**config.mk**
```make
export PLATFORM = asap7
export DESIGN_NAME = axi4_lite_regbank_slave_flat
export DESIGN_NICKNAME = d
export VERILOG_FILES = /design/src/rtl/axi4_lite_regbank_slave_if.sv /design/src/rtl/axi4_lite_regbank_slave.sv /design/src/flat_wrapper.sv
export SDC_FILE = /design/constraint.sdc
export NUM_CORES = 1
export LEC_CHECK = 0
export ABC_AREA = 1
export BUFFER_PORTS_ARGS = -buffer_cell BUFx2_ASAP7_75t_R
export CORE_ASPECT_RATIO = 1.5
export CORE_MARGIN = 1
export CORE_UTILIZATION = 63
export CORNER = TC
export DETAILED_ROUTE_END_ITERATION = 12
export GPL_TIMING_DRIVEN = 0
export MAX_ROUTING_LAYER = M5
export PLACE_DENSITY = 0.83
export SETUP_SLACK_MARGIN = 2.0
export SLEW_MARGIN = 15
export SYNTH_ARGS = -nofsm -noshare
export SYNTH_HDL_FRONTEND = slang
export SYNTH_SLANG_ARGS = --single-unit
```
**constraint.sdc**
```tcl
# times in ps, capacitances in fF
create_clock -name ACLK -period 5090 [get_ports ACLK]
set_input_delay 763.5 -clock ACLK [delete_from_list [all_inputs] [get_ports ACLK]]
set_output_delay 763.5 -clock ACLK [all_outputs]
set_load 2 [all_outputs]
```
**src/rtl/axi4_lite_regbank_slave_if.sv**
```systemverilog
// AXI4-lite bus bundle between a master and the register-bank slave.
// Signal names follow the AXI channel naming so waveforms read naturally.
interface axi4_lite_regbank_slave_if #(
  parameter int ADDR_WIDTH = 32,
  parameter int DATA_WIDTH = 32
);
  logic [ADDR_WIDTH-1:0] AWADDR;
  logic                  AWVALID;
  logic                  AWREADY;
  logic [DATA_WIDTH-1:0] WDATA;
  logic [3:0]            WSTRB;
  logic                  WVALID;
  logic                  WREADY;
  logic [1:0]            BRESP;
  logic                  BVALID;
  logic                  BREADY;
  logic [ADDR_WIDTH-1:0] ARADDR;
  logic                  ARVALID;
  logic                  ARREADY;
  logic [DATA_WIDTH-1:0] RDATA;
  logic [1:0]            RRESP;
  logic                  RVALID;
  logic                  RREADY;

  modport master (
    output AWADDR, AWVALID, input AWREADY,
    output WDATA, WSTRB, WVALID, input WREADY,
    input BRESP, BVALID, output BREADY,
    output ARADDR, ARVALID, input ARREADY,
    input RDATA, RRESP, RVALID, output RREADY
  );

  modport slave (
    input AWADDR, AWVALID, output AWREADY,
    input WDATA, WSTRB, WVALID, output WREADY,
    output BRESP, BVALID, input BREADY,
    input ARADDR, ARVALID, output ARREADY,
    output RDATA, RRESP, RVALID, input RREADY
  );
endinterface

```
**src/rtl/axi4_lite_regbank_slave.sv**
```systemverilog
// AXI4-lite slave serving a bank of 32-bit registers. Write and read paths
// are independent state machines sharing only the register array. All bus
// outputs are registered; readies rise on the first edge after reset.
module axi4_lite_regbank_slave #(
  parameter int ADDR_WIDTH = 32,
  parameter int DATA_WIDTH = 32,
  parameter int NUM_REGS   = 16,
  parameter int RD_LATENCY = 1
) (
  input logic ACLK,
  input logic ARESET,
  axi4_lite_regbank_slave_if.slave bus
);

  localparam int         IDX_W       = $clog2(NUM_REGS);
  localparam logic [1:0] RESP_OKAY   = 2'b00;
  localparam logic [1:0] RESP_SLVERR = 2'b10;
  localparam logic [3:0] LAT         = 4'(RD_LATENCY);

  typedef enum logic {W_IDLE, W_RESP} w_state_t;
  typedef enum logic [1:0] {R_IDLE, R_WAIT, R_DATA} r_state_t;

  logic [DATA_WIDTH-1:0] regs [NUM_REGS];

  w_state_t              w_state;
  logic                  aw_full;
  logic                  w_full;
  logic [ADDR_WIDTH-1:0] aw_addr;
  logic [DATA_WIDTH-1:0] w_data;
  logic [3:0]            w_strb;
  logic                  aw_ready;
  logic                  w_ready;
  logic                  b_valid;
  logic [1:0]            b_resp;

  r_state_t              r_state;
  logic [ADDR_WIDTH-1:0] ar_addr;
  logic [3:0]            wait_cnt;
  logic                  ar_ready;
  logic                  r_valid;
  logic [1:0]            r_resp;
  logic [DATA_WIDTH-1:0] r_data;

  // An address is valid only if every bit above the register index is zero.
  function automatic logic in_range(input logic [ADDR_WIDTH-1:0] a);
    return (a >> (IDX_W + 2)) == '0;
  endfunction

  assign bus.AWREADY = aw_ready;
  assign bus.WREADY  = w_ready;
  assign bus.BVALID  = b_valid;
  assign bus.BRESP   = b_resp;
  assign bus.ARREADY = ar_ready;
  assign bus.RVALID  = r_valid;
  assign bus.RRESP   = r_resp;
  assign bus.RDATA   = r_data;

  // Write path: capture AW and W into one-deep buffers in any order, commit
  // with byte strobes once both are held, then hold the B response.
  always_ff @(posedge ACLK or posedge ARESET) begin
    if (ARESET) begin
      w_state  <= W_IDLE;
      aw_full  <= 1'b0;
      w_full   <= 1'b0;
      aw_addr  <= '0;
      w_data   <= '0;
      w_strb   <= '0;
      aw_ready <= 1'b0;
      w_ready  <= 1'b0;
      b_valid  <= 1'b0;
      b_resp   <= RESP_OKAY;
      for (int i = 0; i < NUM_REGS; i++) regs[i] <= '0;
    end else begin
      case (w_state)
        W_IDLE: begin
          if (aw_full && w_full) begin
            if (in_range(aw_addr)) begin
              for (int b = 0; b < 4; b++) begin
                if (w_strb[b]) regs[aw_addr[IDX_W+1:2]][8*b +: 8] <= w_data[8*b +: 8];
              end
              b_resp <= RESP_OKAY;
            end else begin
              b_resp <= RESP_SLVERR;
            end
            b_valid <= 1'b1;
            w_state <= W_RESP;
          end else begin
            if (bus.AWVALID && aw_ready) begin
              aw_full  <= 1'b1;
              aw_addr  <= bus.AWADDR;
              aw_ready <= 1'b0;
            end else begin
              aw_ready <= !aw_full;
            end
            if (bus.WVALID && w_ready) begin
              w_full  <= 1'b1;
              w_data  <= bus.WDATA;
              w_strb  <= bus.WSTRB;
              w_ready <= 1'b0;
            end else begin
              w_ready <= !w_full;
            end
          end
        end
        W_RESP: begin
          if (bus.BREADY) begin
            b_valid  <= 1'b0;
            b_resp   <= RESP_OKAY;
            aw_full  <= 1'b0;
            w_full   <= 1'b0;
            aw_ready <= 1'b1;
            w_ready  <= 1'b1;
            w_state  <= W_IDLE;
          end
        end
      endcase
    end
  end

  // Read path: latch the address, spend one decode cycle plus RD_LATENCY
  // wait cycles in R_WAIT, then present the sampled register until accepted.
  // The sample uses the pre-edge register value, so a same-edge commit is
  // not visible in that response.
  always_ff @(posedge ACLK or posedge ARESET) begin
    if (ARESET) begin
      r_state  <= R_IDLE;
      ar_addr  <= '0;
      wait_cnt <= '0;
      ar_ready <= 1'b0;
      r_valid  <= 1'b0;
      r_resp   <= RESP_OKAY;
      r_data   <= '0;
    end else begin
      case (r_state)
        R_IDLE: begin
          if (bus.ARVALID && ar_ready) begin
            ar_addr  <= bus.ARADDR;
            ar_ready <= 1'b0;
            wait_cnt <= LAT;
            r_state  <= R_WAIT;
          end else begin
            ar_ready <= 1'b1;
          end
        end
        R_WAIT: begin
          if (wait_cnt == 4'd0) begin
            r_valid <= 1'b1;
            r_state <= R_DATA;
            if (in_range(ar_addr)) begin
              r_data <= regs[ar_addr[IDX_W+1:2]];
              r_resp <= RESP_OKAY;
            end else begin
              r_data <= '0;
              r_resp <= RESP_SLVERR;
            end
          end else begin
            wait_cnt <= wait_cnt - 1'b1;
          end
        end
        R_DATA: begin
          if (bus.RREADY) begin
            r_valid  <= 1'b0;
            r_data   <= '0;
            r_resp   <= RESP_OKAY;
            ar_ready <= 1'b1;
            r_state  <= R_IDLE;
          end
        end
        default: r_state <= R_IDLE;
      endcase
    end
  end

endmodule

```
**src/flat_wrapper.sv**
```systemverilog
// flat-port wrapper written by rule: the top's interface ports become plain ports
module axi4_lite_regbank_slave_flat 
#(
  parameter int ADDR_WIDTH = 32,
  parameter int DATA_WIDTH = 32,
  parameter int NUM_REGS   = 16,
  parameter int RD_LATENCY = 1
)
  (ACLK, ARESET, bus_AWADDR, bus_AWVALID, bus_AWREADY, bus_WDATA, bus_WSTRB, bus_WVALID, bus_WREADY, bus_BRESP, bus_BVALID, bus_BREADY, bus_ARADDR, bus_ARVALID, bus_ARREADY, bus_RDATA, bus_RRESP, bus_RVALID, bus_RREADY);
  axi4_lite_regbank_slave_if #(.ADDR_WIDTH(ADDR_WIDTH), .DATA_WIDTH(DATA_WIDTH)) bus_i ();
  input logic ACLK;
  input logic ARESET;
  input wire logic [$bits(bus_i.AWADDR)-1:0] bus_AWADDR;
  input wire logic [$bits(bus_i.AWVALID)-1:0] bus_AWVALID;
  output wire logic [$bits(bus_i.AWREADY)-1:0] bus_AWREADY;
  input wire logic [$bits(bus_i.WDATA)-1:0] bus_WDATA;
  input wire logic [$bits(bus_i.WSTRB)-1:0] bus_WSTRB;
  input wire logic [$bits(bus_i.WVALID)-1:0] bus_WVALID;
  output wire logic [$bits(bus_i.WREADY)-1:0] bus_WREADY;
  output wire logic [$bits(bus_i.BRESP)-1:0] bus_BRESP;
  output wire logic [$bits(bus_i.BVALID)-1:0] bus_BVALID;
  input wire logic [$bits(bus_i.BREADY)-1:0] bus_BREADY;
  input wire logic [$bits(bus_i.ARADDR)-1:0] bus_ARADDR;
  input wire logic [$bits(bus_i.ARVALID)-1:0] bus_ARVALID;
  output wire logic [$bits(bus_i.ARREADY)-1:0] bus_ARREADY;
  output wire logic [$bits(bus_i.RDATA)-1:0] bus_RDATA;
  output wire logic [$bits(bus_i.RRESP)-1:0] bus_RRESP;
  output wire logic [$bits(bus_i.RVALID)-1:0] bus_RVALID;
  input wire logic [$bits(bus_i.RREADY)-1:0] bus_RREADY;
  assign bus_i.AWADDR = bus_AWADDR;
  assign bus_i.AWVALID = bus_AWVALID;
  assign bus_AWREADY = bus_i.AWREADY;
  assign bus_i.WDATA = bus_WDATA;
  assign bus_i.WSTRB = bus_WSTRB;
  assign bus_i.WVALID = bus_WVALID;
  assign bus_WREADY = bus_i.WREADY;
  assign bus_BRESP = bus_i.BRESP;
  assign bus_BVALID = bus_i.BVALID;
  assign bus_i.BREADY = bus_BREADY;
  assign bus_i.ARADDR = bus_ARADDR;
  assign bus_i.ARVALID = bus_ARVALID;
  assign bus_ARREADY = bus_i.ARREADY;
  assign bus_RDATA = bus_i.RDATA;
  assign bus_RRESP = bus_i.RRESP;
  assign bus_RVALID = bus_i.RVALID;
  assign bus_i.RREADY = bus_RREADY;
  axi4_lite_regbank_slave #(.ADDR_WIDTH(ADDR_WIDTH), .DATA_WIDTH(DATA_WIDTH), .NUM_REGS(NUM_REGS), .RD_LATENCY(RD_LATENCY)) u_core (.ACLK(ACLK), .ARESET(ARESET), .bus(bus_i));
endmodule
```
=== Yosys cells after proc, flatten, opt, wreduce, memory -nomap -nowiden ===
Cells that the tools add are included.

* Bits of input ports: 107
* Output and inout port bits: 41
* Flip-flop bits (word level): 662
* Logic and storage cells: 149

* Mux-type cells: 71
* Add/subtract/negate cells: 1
* Reduce and logical (&&, ||, !) cells: 26
* Bitwise logic cells: 4
* $lt $le $gt $ge: 3
* Eq/ne operators: 11

{| class="wikitable"
|+ Operator list
! kind !! count
|-
| $mux W512 || 13
|-
| $bwmux W512 || 4
|-
| $demux W32 S4 || 4
|-
| $mux W32 || 6
|-
| $bmux W32 S4 || 1
|-
| $logic_not A32 Y1 || 2
|-
| $pmux W32 S2 || 1
|-
| $mux W24 || 1
|-
| $reduce_and A3 Y1 || 8
|-
| $mux W1 || 17
|-
| $mux W16 || 1
|-
| $mux W2 || 8
|-
| $pmux W1 S2 || 8
|-
| $ge A5 B5 Y1 const B || 2
|-
| $ne A2 B1 Y1 const B || 5
|-
| $not A4 Y5 || 2
|-
| $mux W4 || 2
|-
| $mux W8 || 1
|-
| $ne A2 B2 Y1 const B || 4
|-
| $pmux W2 S2 || 2
|-
| $pmux W4 S2 || 1
|-
| $reduce_and A2 Y1 || 4
|-
| $pmux W2 S3 || 1
|-
| $reduce_bool A2 Y1 || 3
|-
| 9 further kinds || 15
|}

=== Depth between registers and ports, before layout ===
Gate-level depths: netlist of the first run.

* Word-level depth: 22
* Depth in mapped cells: 9
* Depth with buffers taken out: 8

=== Worst setup path before layout of the first run ===
Ideal clock, no wire load.

* Kind: input port to flip-flop
* Start point: input port bus_ARVALID
* End point: register u_core.wait_cnt[0]
* Library setup time: 28.2 ps
* Stages: 6
* Buffers on the path: 2
* Setup slack: 4187.8 ps
* Data required time: 5061.8 ps
* Data arrival time: 874.1 ps
* Cell sequence: AND3x1 -> BUFx3 -> OR2x2 -> BUFx3 -> OAI21x1 -> OAI21x1

* Word-level cells in the longest chain between the ends: 3

{| class="wikitable"
|+ Ends and longest elaborated chain
! element !! line !! RTL
|-
| from (decl) || flat_wrapper.sv:24 || <nowiki>input wire logic [$bits(bus_i.ARVALID)-1:0] bus_ARVALID;</nowiki>
|-
| $logic_and A1 B1 Y1 || axi4_lite_regbank_slave.sv:136 || <nowiki>if (bus.ARVALID && ar_ready) begin</nowiki>
|-
| $ne A2 B1 Y1 (no line) || n/a ||
|-
| $reduce_and A3 Y1 (no line) || n/a ||
|-
| to (signal assigned) || axi4_lite_regbank_slave.sv:157 || <nowiki>wait_cnt <= wait_cnt - 1'b1;</nowiki>
|-
| to (decl) || axi4_lite_regbank_slave.sv:38 || <nowiki>logic [3:0] wait_cnt;</nowiki>
|}

No other way between the ends.
A chain may end at the register's enable or synchronous reset.

==> results.md, run 1 <==
* Peak Freq at 992 MHz
* Row count at 134
* Post-DRT Antenna Nets at 0
* Die W at 26.3 um
* TritonRoute pass-1 iters at 4
* CP Launch Type: input pin
* Setup Total Neg Slack at 0 ps
* CP peak stage delay at 36 ps
* Area Growth Syn to Fin at 11.9%
* Total gr overflow at 0
* Skew final at 11.6 ps
* Die ar. at 1010 um2
* Peak VDD IR at 400 uV
* Share of layout cells above drive strength 1 at 19.0%
* Sw Pwr at 0.000274 W
* Final hold slack at 56.3 ps
* Relative slew slack at 64.1%
* Number of I/O port buffers at 141
* Num Clock Sinks at 656
* Worst-skew pair later-pin latency at 99 ps
* DRC at 0
* H-tree levels at 2
* Floorplan Core Area at 877 um2
* Initial core utilization at 63.7%
* Sequential share of the synthesized area at 44.5%
* Slowest CP cell: BUFx24
* Final Util at 71.3%
* Post_cts resized at 0
* Yosys top cell by area: DFFASRHQNx1
* Pwr dens at 866 nW/um2
* Routed WL at 13800 um
* Root buf cell: BUFx8
* Combinational share of power at 57.8%
* Hold Fails Final Rpt at 0
* Global-route usage over all layers at 21.4%
* N_diodes at 0
* Number of setup buffers added after CTS at 0
* Worst-Margin Slew at 115 ps
* Largest net degree at the start of global routing at 52
* Top cells by area, synth: DFFASRHQNx1, OAI21x1, INVx1
* Clock power frac at 19.7%
* Sw frac at 50.5%
* Worst-path maximum fanout at 48
* Sequential share of power at 22.5%
* Critical Path End Type: asynchronous set/reset pin
* Internal Power at 0.000268 W
* Async set-reset flop share out of synthesis at 100%
* Routability cong. at 0.683
* Initial DRC Count at 778
* Max cap viols at 0
* Mean post-synth cell area at 0.144 um2
* Crit Path Class: input pin to asynchronous set/reset pin
* CP Data Required Time at 5200 ps
* Max-slew violation count at 0
* Routed len/inst at 2.75 um
* CP arrival at 1118 ps
* Clock buffer depth at 3
* CP cell instances: BUFx2, INVx4, BUFx16f, BUFx24, BUFx24, BUFx16f, BUFx16f, BUFx16f, BUFx16f
* Synth Register Bits at 656
* P_leak at 464 nW
* Synth Warn # at 1
* RSZ-0062 raised after global routing: no
* Final setup vio count at 0
* Area share of the largest cell type after synthesis at 44.5%
* Chip Height at 38.5 um
* Final min period at 1008 ps
* Io pins at 148
* Detail Placement HPWL at 11000 um
* Period Utilization, post-route at 19.8%
* Post-Syn Instances at 3889
* Most used DFF post-synth: DFFASRHQNx1
* Total Nets Final at 4845
* Netlist cell types at 34
* HP Class: register to register
* Global-route wire length before repair at 20400 um
* Worst-path clk slew at 17 ps
* DR vias/cell at 7.66
* Vias in the first global route at 34530
* CTS tree: done
* Via count at 38490
* Synth Cell Area at 559 um2
* Hold Buf Count CTS at 0
* Num CTS Buffers at 34
* Crit path top cell by count: BUFx16f
* Status: finished clean
==> power groups by stage <==
stage	registers [W]	logic, W	clock network [W]
after floorplan	0.000124	0.000250	0
after global routing	0.000122	0.000321	0.000111
after CTS	0.000122	0.000310	0.000106
final	0.000122	0.000313	0.000107
after global placement	0.000125	0.000306	0
after detailed placement	0.000124	0.000309	0
==> cell type report <==
type	count	area (um2)
clock buffer	50	13.1
tie	658	28.8
fill	4608	251
clock inverter	6	0.510
tap	268	7.81
inverter	577	25.4
sequential	656	249
multi-input combinational	2316	253
timing repair buffer	157	16.6
buffer	338	32.3
==> worst max-delay path: cells and delay by family <==
| kind | cells | cell delay (ps) |
|---|---|---|
| buffers and inverters | 9 | 282 |
==> per-layer routing <==
layer | up-vias | wire length (um) | GRT usage, %
M1 | 13654 | - | -
M2 | 21898 | 3800 | 32.8
M3 | 2658 | 7920 | 39.3
M4 | 280 | 1450 | 2.41
M5 | 0 | 636 | 4.83
M6 | 0 | 0 | -
M7 | - | 0 | -
==> cells by family after synthesis <==
| kind of cell | count (synthesis) | share of synthesized area [%] |
|---|---|---|
| AO/OA/AOI/OAI | 1813 | 35.9 |
| buffers and inverters | 915 | 10.3 |
| flip-flops | 656 | 44.5 |
| other | 2 | 0.0156 |
| AND/OR/NAND/NOR | 503 | 9.32 |
==> stage by stage <==
| step | power, W | setup WS [ps] | std cells | cell area (um2) |
|---|---|---|---|---|
| after floorplan | 0.000374 | 2489 | 4545 | 588 |
| after global placement | 0.000431 | 1904 | 4954 | 606 |
| after detailed placement | 0.000433 | 4017 | 4970 | 612 |
| after CTS | 0.000538 | 4111 | 5026 | 626 |
| after global routing | 0.000554 | 4075 | 5026 | 626 |
| final | 0.000542 | 4082 | 5026 | 626 |
==> registers in the layout, summed over array words and instances (netlist names), 2 cells and up <==
signal            flops
u_core.w_strb         4
u_core.wait_cnt       4
u_core.r_state        2
u_core.w_data        32
u_core.regs         512
u_core.ar_addr       30
u_core.bus.RDATA     32
u_core.aw_addr       30
==> final timing paths <==
check,end,slack (ps),startpoint,cells after the start
max reg2reg,u_core.bus.RDATA[1]$_DFFE_PP0P_,4748,u_core.ar_addr[3]$_DFFE_PP0P_,8
max in group ACLK,bus_RDATA[31],4114,u_core.bus.RDATA[31]$_DFFE_PP0P_,2
min reg2reg,u_core.bus.RVALID$_DFFE_PP0P_,56,u_core.bus.RVALID$_DFFE_PP0P_,1
min in group asynchronous,u_core.regs[421]$_DFFE_PP0P_,675,ARESET,2
max,u_core.regs[25]$_DFFE_PP0P_,4082,ARESET,9
min,u_core.bus.RVALID$_DFFE_PP0P_,56,u_core.bus.RVALID$_DFFE_PP0P_,1
==> Yosys cell counts, types with 3 or more instances <==
cell type    number
AND2x2            9
AND3x1           12
AND3x2           10
AND3x4            3
AO21x1          265
AOI21x1         131
BUFx12f           4
BUFx2           179
BUFx3            48
BUFx4            20
BUFx4f           12
BUFx5            14
BUFx6f           61
DFFASRHQNx1     656
INVx1           567
INVx2             9
NAND2x1         189
NAND2x2          55
NAND3x2          16
NOR2x1          183
NOR2x2           10
OA21x2          226
OAI21x1        1187
OR2x2            10
==> placed cells by master, fill, tap and decap left out, drive strengths merged, types with 2 or more instances in the layout <==
| master | Yosys | routed |
|---|---|---|
| AND2 | 9 | 9 |
| AND3 | 25 | 25 |
| AO21 | 266 | 266 |
| AOI21 | 131 | 131 |
| BUF | 338 | 545 |
| DFFASRHQN | 656 | 656 |
| INV | 577 | 583 |
| NAND2 | 244 | 244 |
| NAND3 | 18 | 18 |
| NOR2 | 193 | 193 |
| NOR3 | 2 | 2 |
| OA21 | 226 | 226 |
| OAI21 | 1187 | 1187 |
| OR2 | 10 | 10 |
| OR3 | 2 | 2 |
| TIEHI | 1 | 656 |
| TIELO | 1 | 2 |
No activity file was read; power rests on OpenSTA's default activity.
==> run 2: changes to the inputs <==
==> constraint.sdc (replaced) <==
# times in ps, capacitances in fF
create_clock -name ACLK -period 1027 [get_ports ACLK]
set_input_delay 154.05 -clock ACLK [delete_from_list [all_inputs] [get_ports ACLK]]
set_output_delay 154.05 -clock ACLK [all_outputs]
set_load 2 [all_outputs]
==> results.md, run 2 (same netlist as run 1, synthesis figures left out) <==
* Status: finished clean
* Peak VDD IR at 1790 uV
* Placed cell area at 609 um2
* Global-route usage over all layers at 21.4%
* Largest net degree at the start of global routing at 101
* Num CTS Buffers at 34
* Die W at 26.3 um
* CP Capture Point: bus_RDATA[31]
* Post-DRT Antenna Nets at 0
* Worst slack at placement at 622 ps
* Reg2reg start: u_core.ar_addr[3]$_DFFE_PP0P_
* Max-slew violation count at 0
* Crit Path Class: register to primary output
* Slowest CP cell: DFFASRHQNx1
* Peak Freq at 2700 MHz
* H-tree levels at 2
* Highest-count cells in the layout ignoring fill and taps: OAI21x1, DFFASRHQNx1, TIEHIx1, INVx1, BUFx2
* Max FFs per register at 512
* Initial core utilization at 63.7%
* TritonRoute pass-1 iters at 4
* RSZ-0062 raised after global routing: no
* CP Data Required Time at 873 ps
* Setup Total Neg Slack at 0 ps
* Routed len/inst at 2.75 um
* Total Nets Final at 4836
* Number of setup buffers added after CTS at 0
* CP cell instances: INVx1, BUFx2
* Placed Cells at 4961
* Hold Fails Final Rpt at 0
* Share of layout cells above drive strength 1 at 19.0%
* Global-route wire length before repair at 20400 um
* Max cap viols at 0
* Post_cts resized at 0
* N_diodes at 0
* CP Launch Type: register
* CTS tree: done
* Hold Buf Count CTS at 0
* Critical Path End Type: primary output
* R2r worst-path depth at 8
* Total gr overflow at 0
* Final setup vio count at 0
* Num Clock Sinks at 656
* HP Class: register to register
* DRC at 0
* Period Utilization, post-route at 36.0%
* Routability cong. at 0.677
* Root buf cell: BUFx8
* Clock buffer depth at 3
* Routed WL at 13800 um
* Die ar. at 1010 um2
* Vias in the first global route at 34420
* Relative slew slack at 17.8%
* Chip Height at 38.5 um
* CP Launch Point: u_core.bus.RDATA[31]$_DFFE_PP0P_
* Io pins at 148
* Finished Layout Cells at 5023
* Skew final at 10.4 ps
* CP arrival at 216 ps
* P_leak at 460 nW
* Post-route cell area at 624 um2
* Initial DRC Count at 855
* Worst-Margin Slew at 263 ps
* Fillers at 4560
* Worst-path maximum fanout at 2
* Worst-skew pair later-pin latency at 98 ps
* Final min period at 370 ps
* Floorplan Core Area at 877 um2
* Area Growth Syn to Fin at 11.5%
* Row count at 134
* Register-to-register setup slack at 681 ps
* DR vias/cell at 7.63
* Pwr Total at 0.00270 W
* Number of I/O port buffers at 141
* Critical path depth in cells at 2
* Worst-path clk slew at 19 ps
* CP peak stage delay at 58 ps
* Worst path bufs/invs at 2
* Commonest non-fill, non-tap cell in the layout: OAI21x1
* Pwr dens at 4330 nW/um2
* Via count at 38343
* Largest Register: u_core.regs
* Critical path's top delay family: buffers and inverters
* Fin worst setup slack at 657 ps
* Detail Placement HPWL at 11000 um
* FF-to-FF End: u_core.bus.RDATA[19]$_DFFE_PP0P_
==> run 2: changes by cell type in the layout (fill, tap and decap cells not counted), sizes merged <==
cell  previous run  this run
BUF            545       539
INV            583       586
==> run 2: through the flow <==
step | hold slack [ps] | utilization (%)
2_1_floorplan | 55.2 | -
3_3_place_gp | 56.8 | 69.1
3_5_place_dp | 57.5 | 69.4
4_1_cts | 57.0 | 71.1
5_1_grt | 59.0 | 71.1
6_report | 56.5 | 71.1
==> run 2: cell type report <==
cell class              count  area [um2]  share of cell area [%]
plain buffers             338        32.3                    5.17
clock inverters             9       0.744                   0.119
tie cells                 658        28.8                    4.62
multi-input cells        2316         253                    40.5
clock buffers              53        13.8                    2.21
flip-flops and latches    656         249                    39.9
inverters                 577        25.5                    4.10
well taps                 268        7.81                    1.25
repair buffers            148        13.3                    2.14
==> run 2: how the worst min path moves through the flow <==
stage	cells past startpoint	slack, ps	start	endpoint
floorplan	1	55	u_core.bus.RVALID$_DFFE_PP0P_	u_core.bus.RVALID$_DFFE_PP0P_
global placement	1	57	u_core.bus.RVALID$_DFFE_PP0P_	u_core.bus.RVALID$_DFFE_PP0P_
detailed placement	1	58	u_core.bus.RVALID$_DFFE_PP0P_	u_core.bus.RVALID$_DFFE_PP0P_
CTS	1	57	u_core.bus.RVALID$_DFFE_PP0P_	u_core.bus.RVALID$_DFFE_PP0P_
global route	1	59	u_core.bus.RVALID$_DFFE_PP0P_	u_core.bus.RVALID$_DFFE_PP0P_
finish	1	56	u_core.bus.RVALID$_DFFE_PP0P_	u_core.bus.RVALID$_DFFE_PP0P_
==> run 2: worst reg2reg max path, delay by kind of cell, from the launching register on <==
kind / cells / stage delay (ps)
flip-flops: 1 / 79
AO/OA/AOI/OAI: 2 / 33
buffers and inverters: 3 / 148
AND/OR/NAND/NOR: 3 / 76
==> run 2: routing by layer <==
layer / track usage, % / wire, um / share of wire (%)
M3: 40.7 / 8200 / 59
M2: 33.0 / 3800 / 27
M6: - / 0 / 0
M4: 1.99 / 1440 / 10
M5: 3.21 / 391 / 2.8
M7: - / 0 / 0
==> run 2: power breakdown <==
group	internal, W	leakage (nW)	switching, W
clock network	0.000284	22.1	0.000268
registers	0.000553	95.2	0.0000492
logic	0.000500	343	0.00105
total	0.00134	460	0.00136
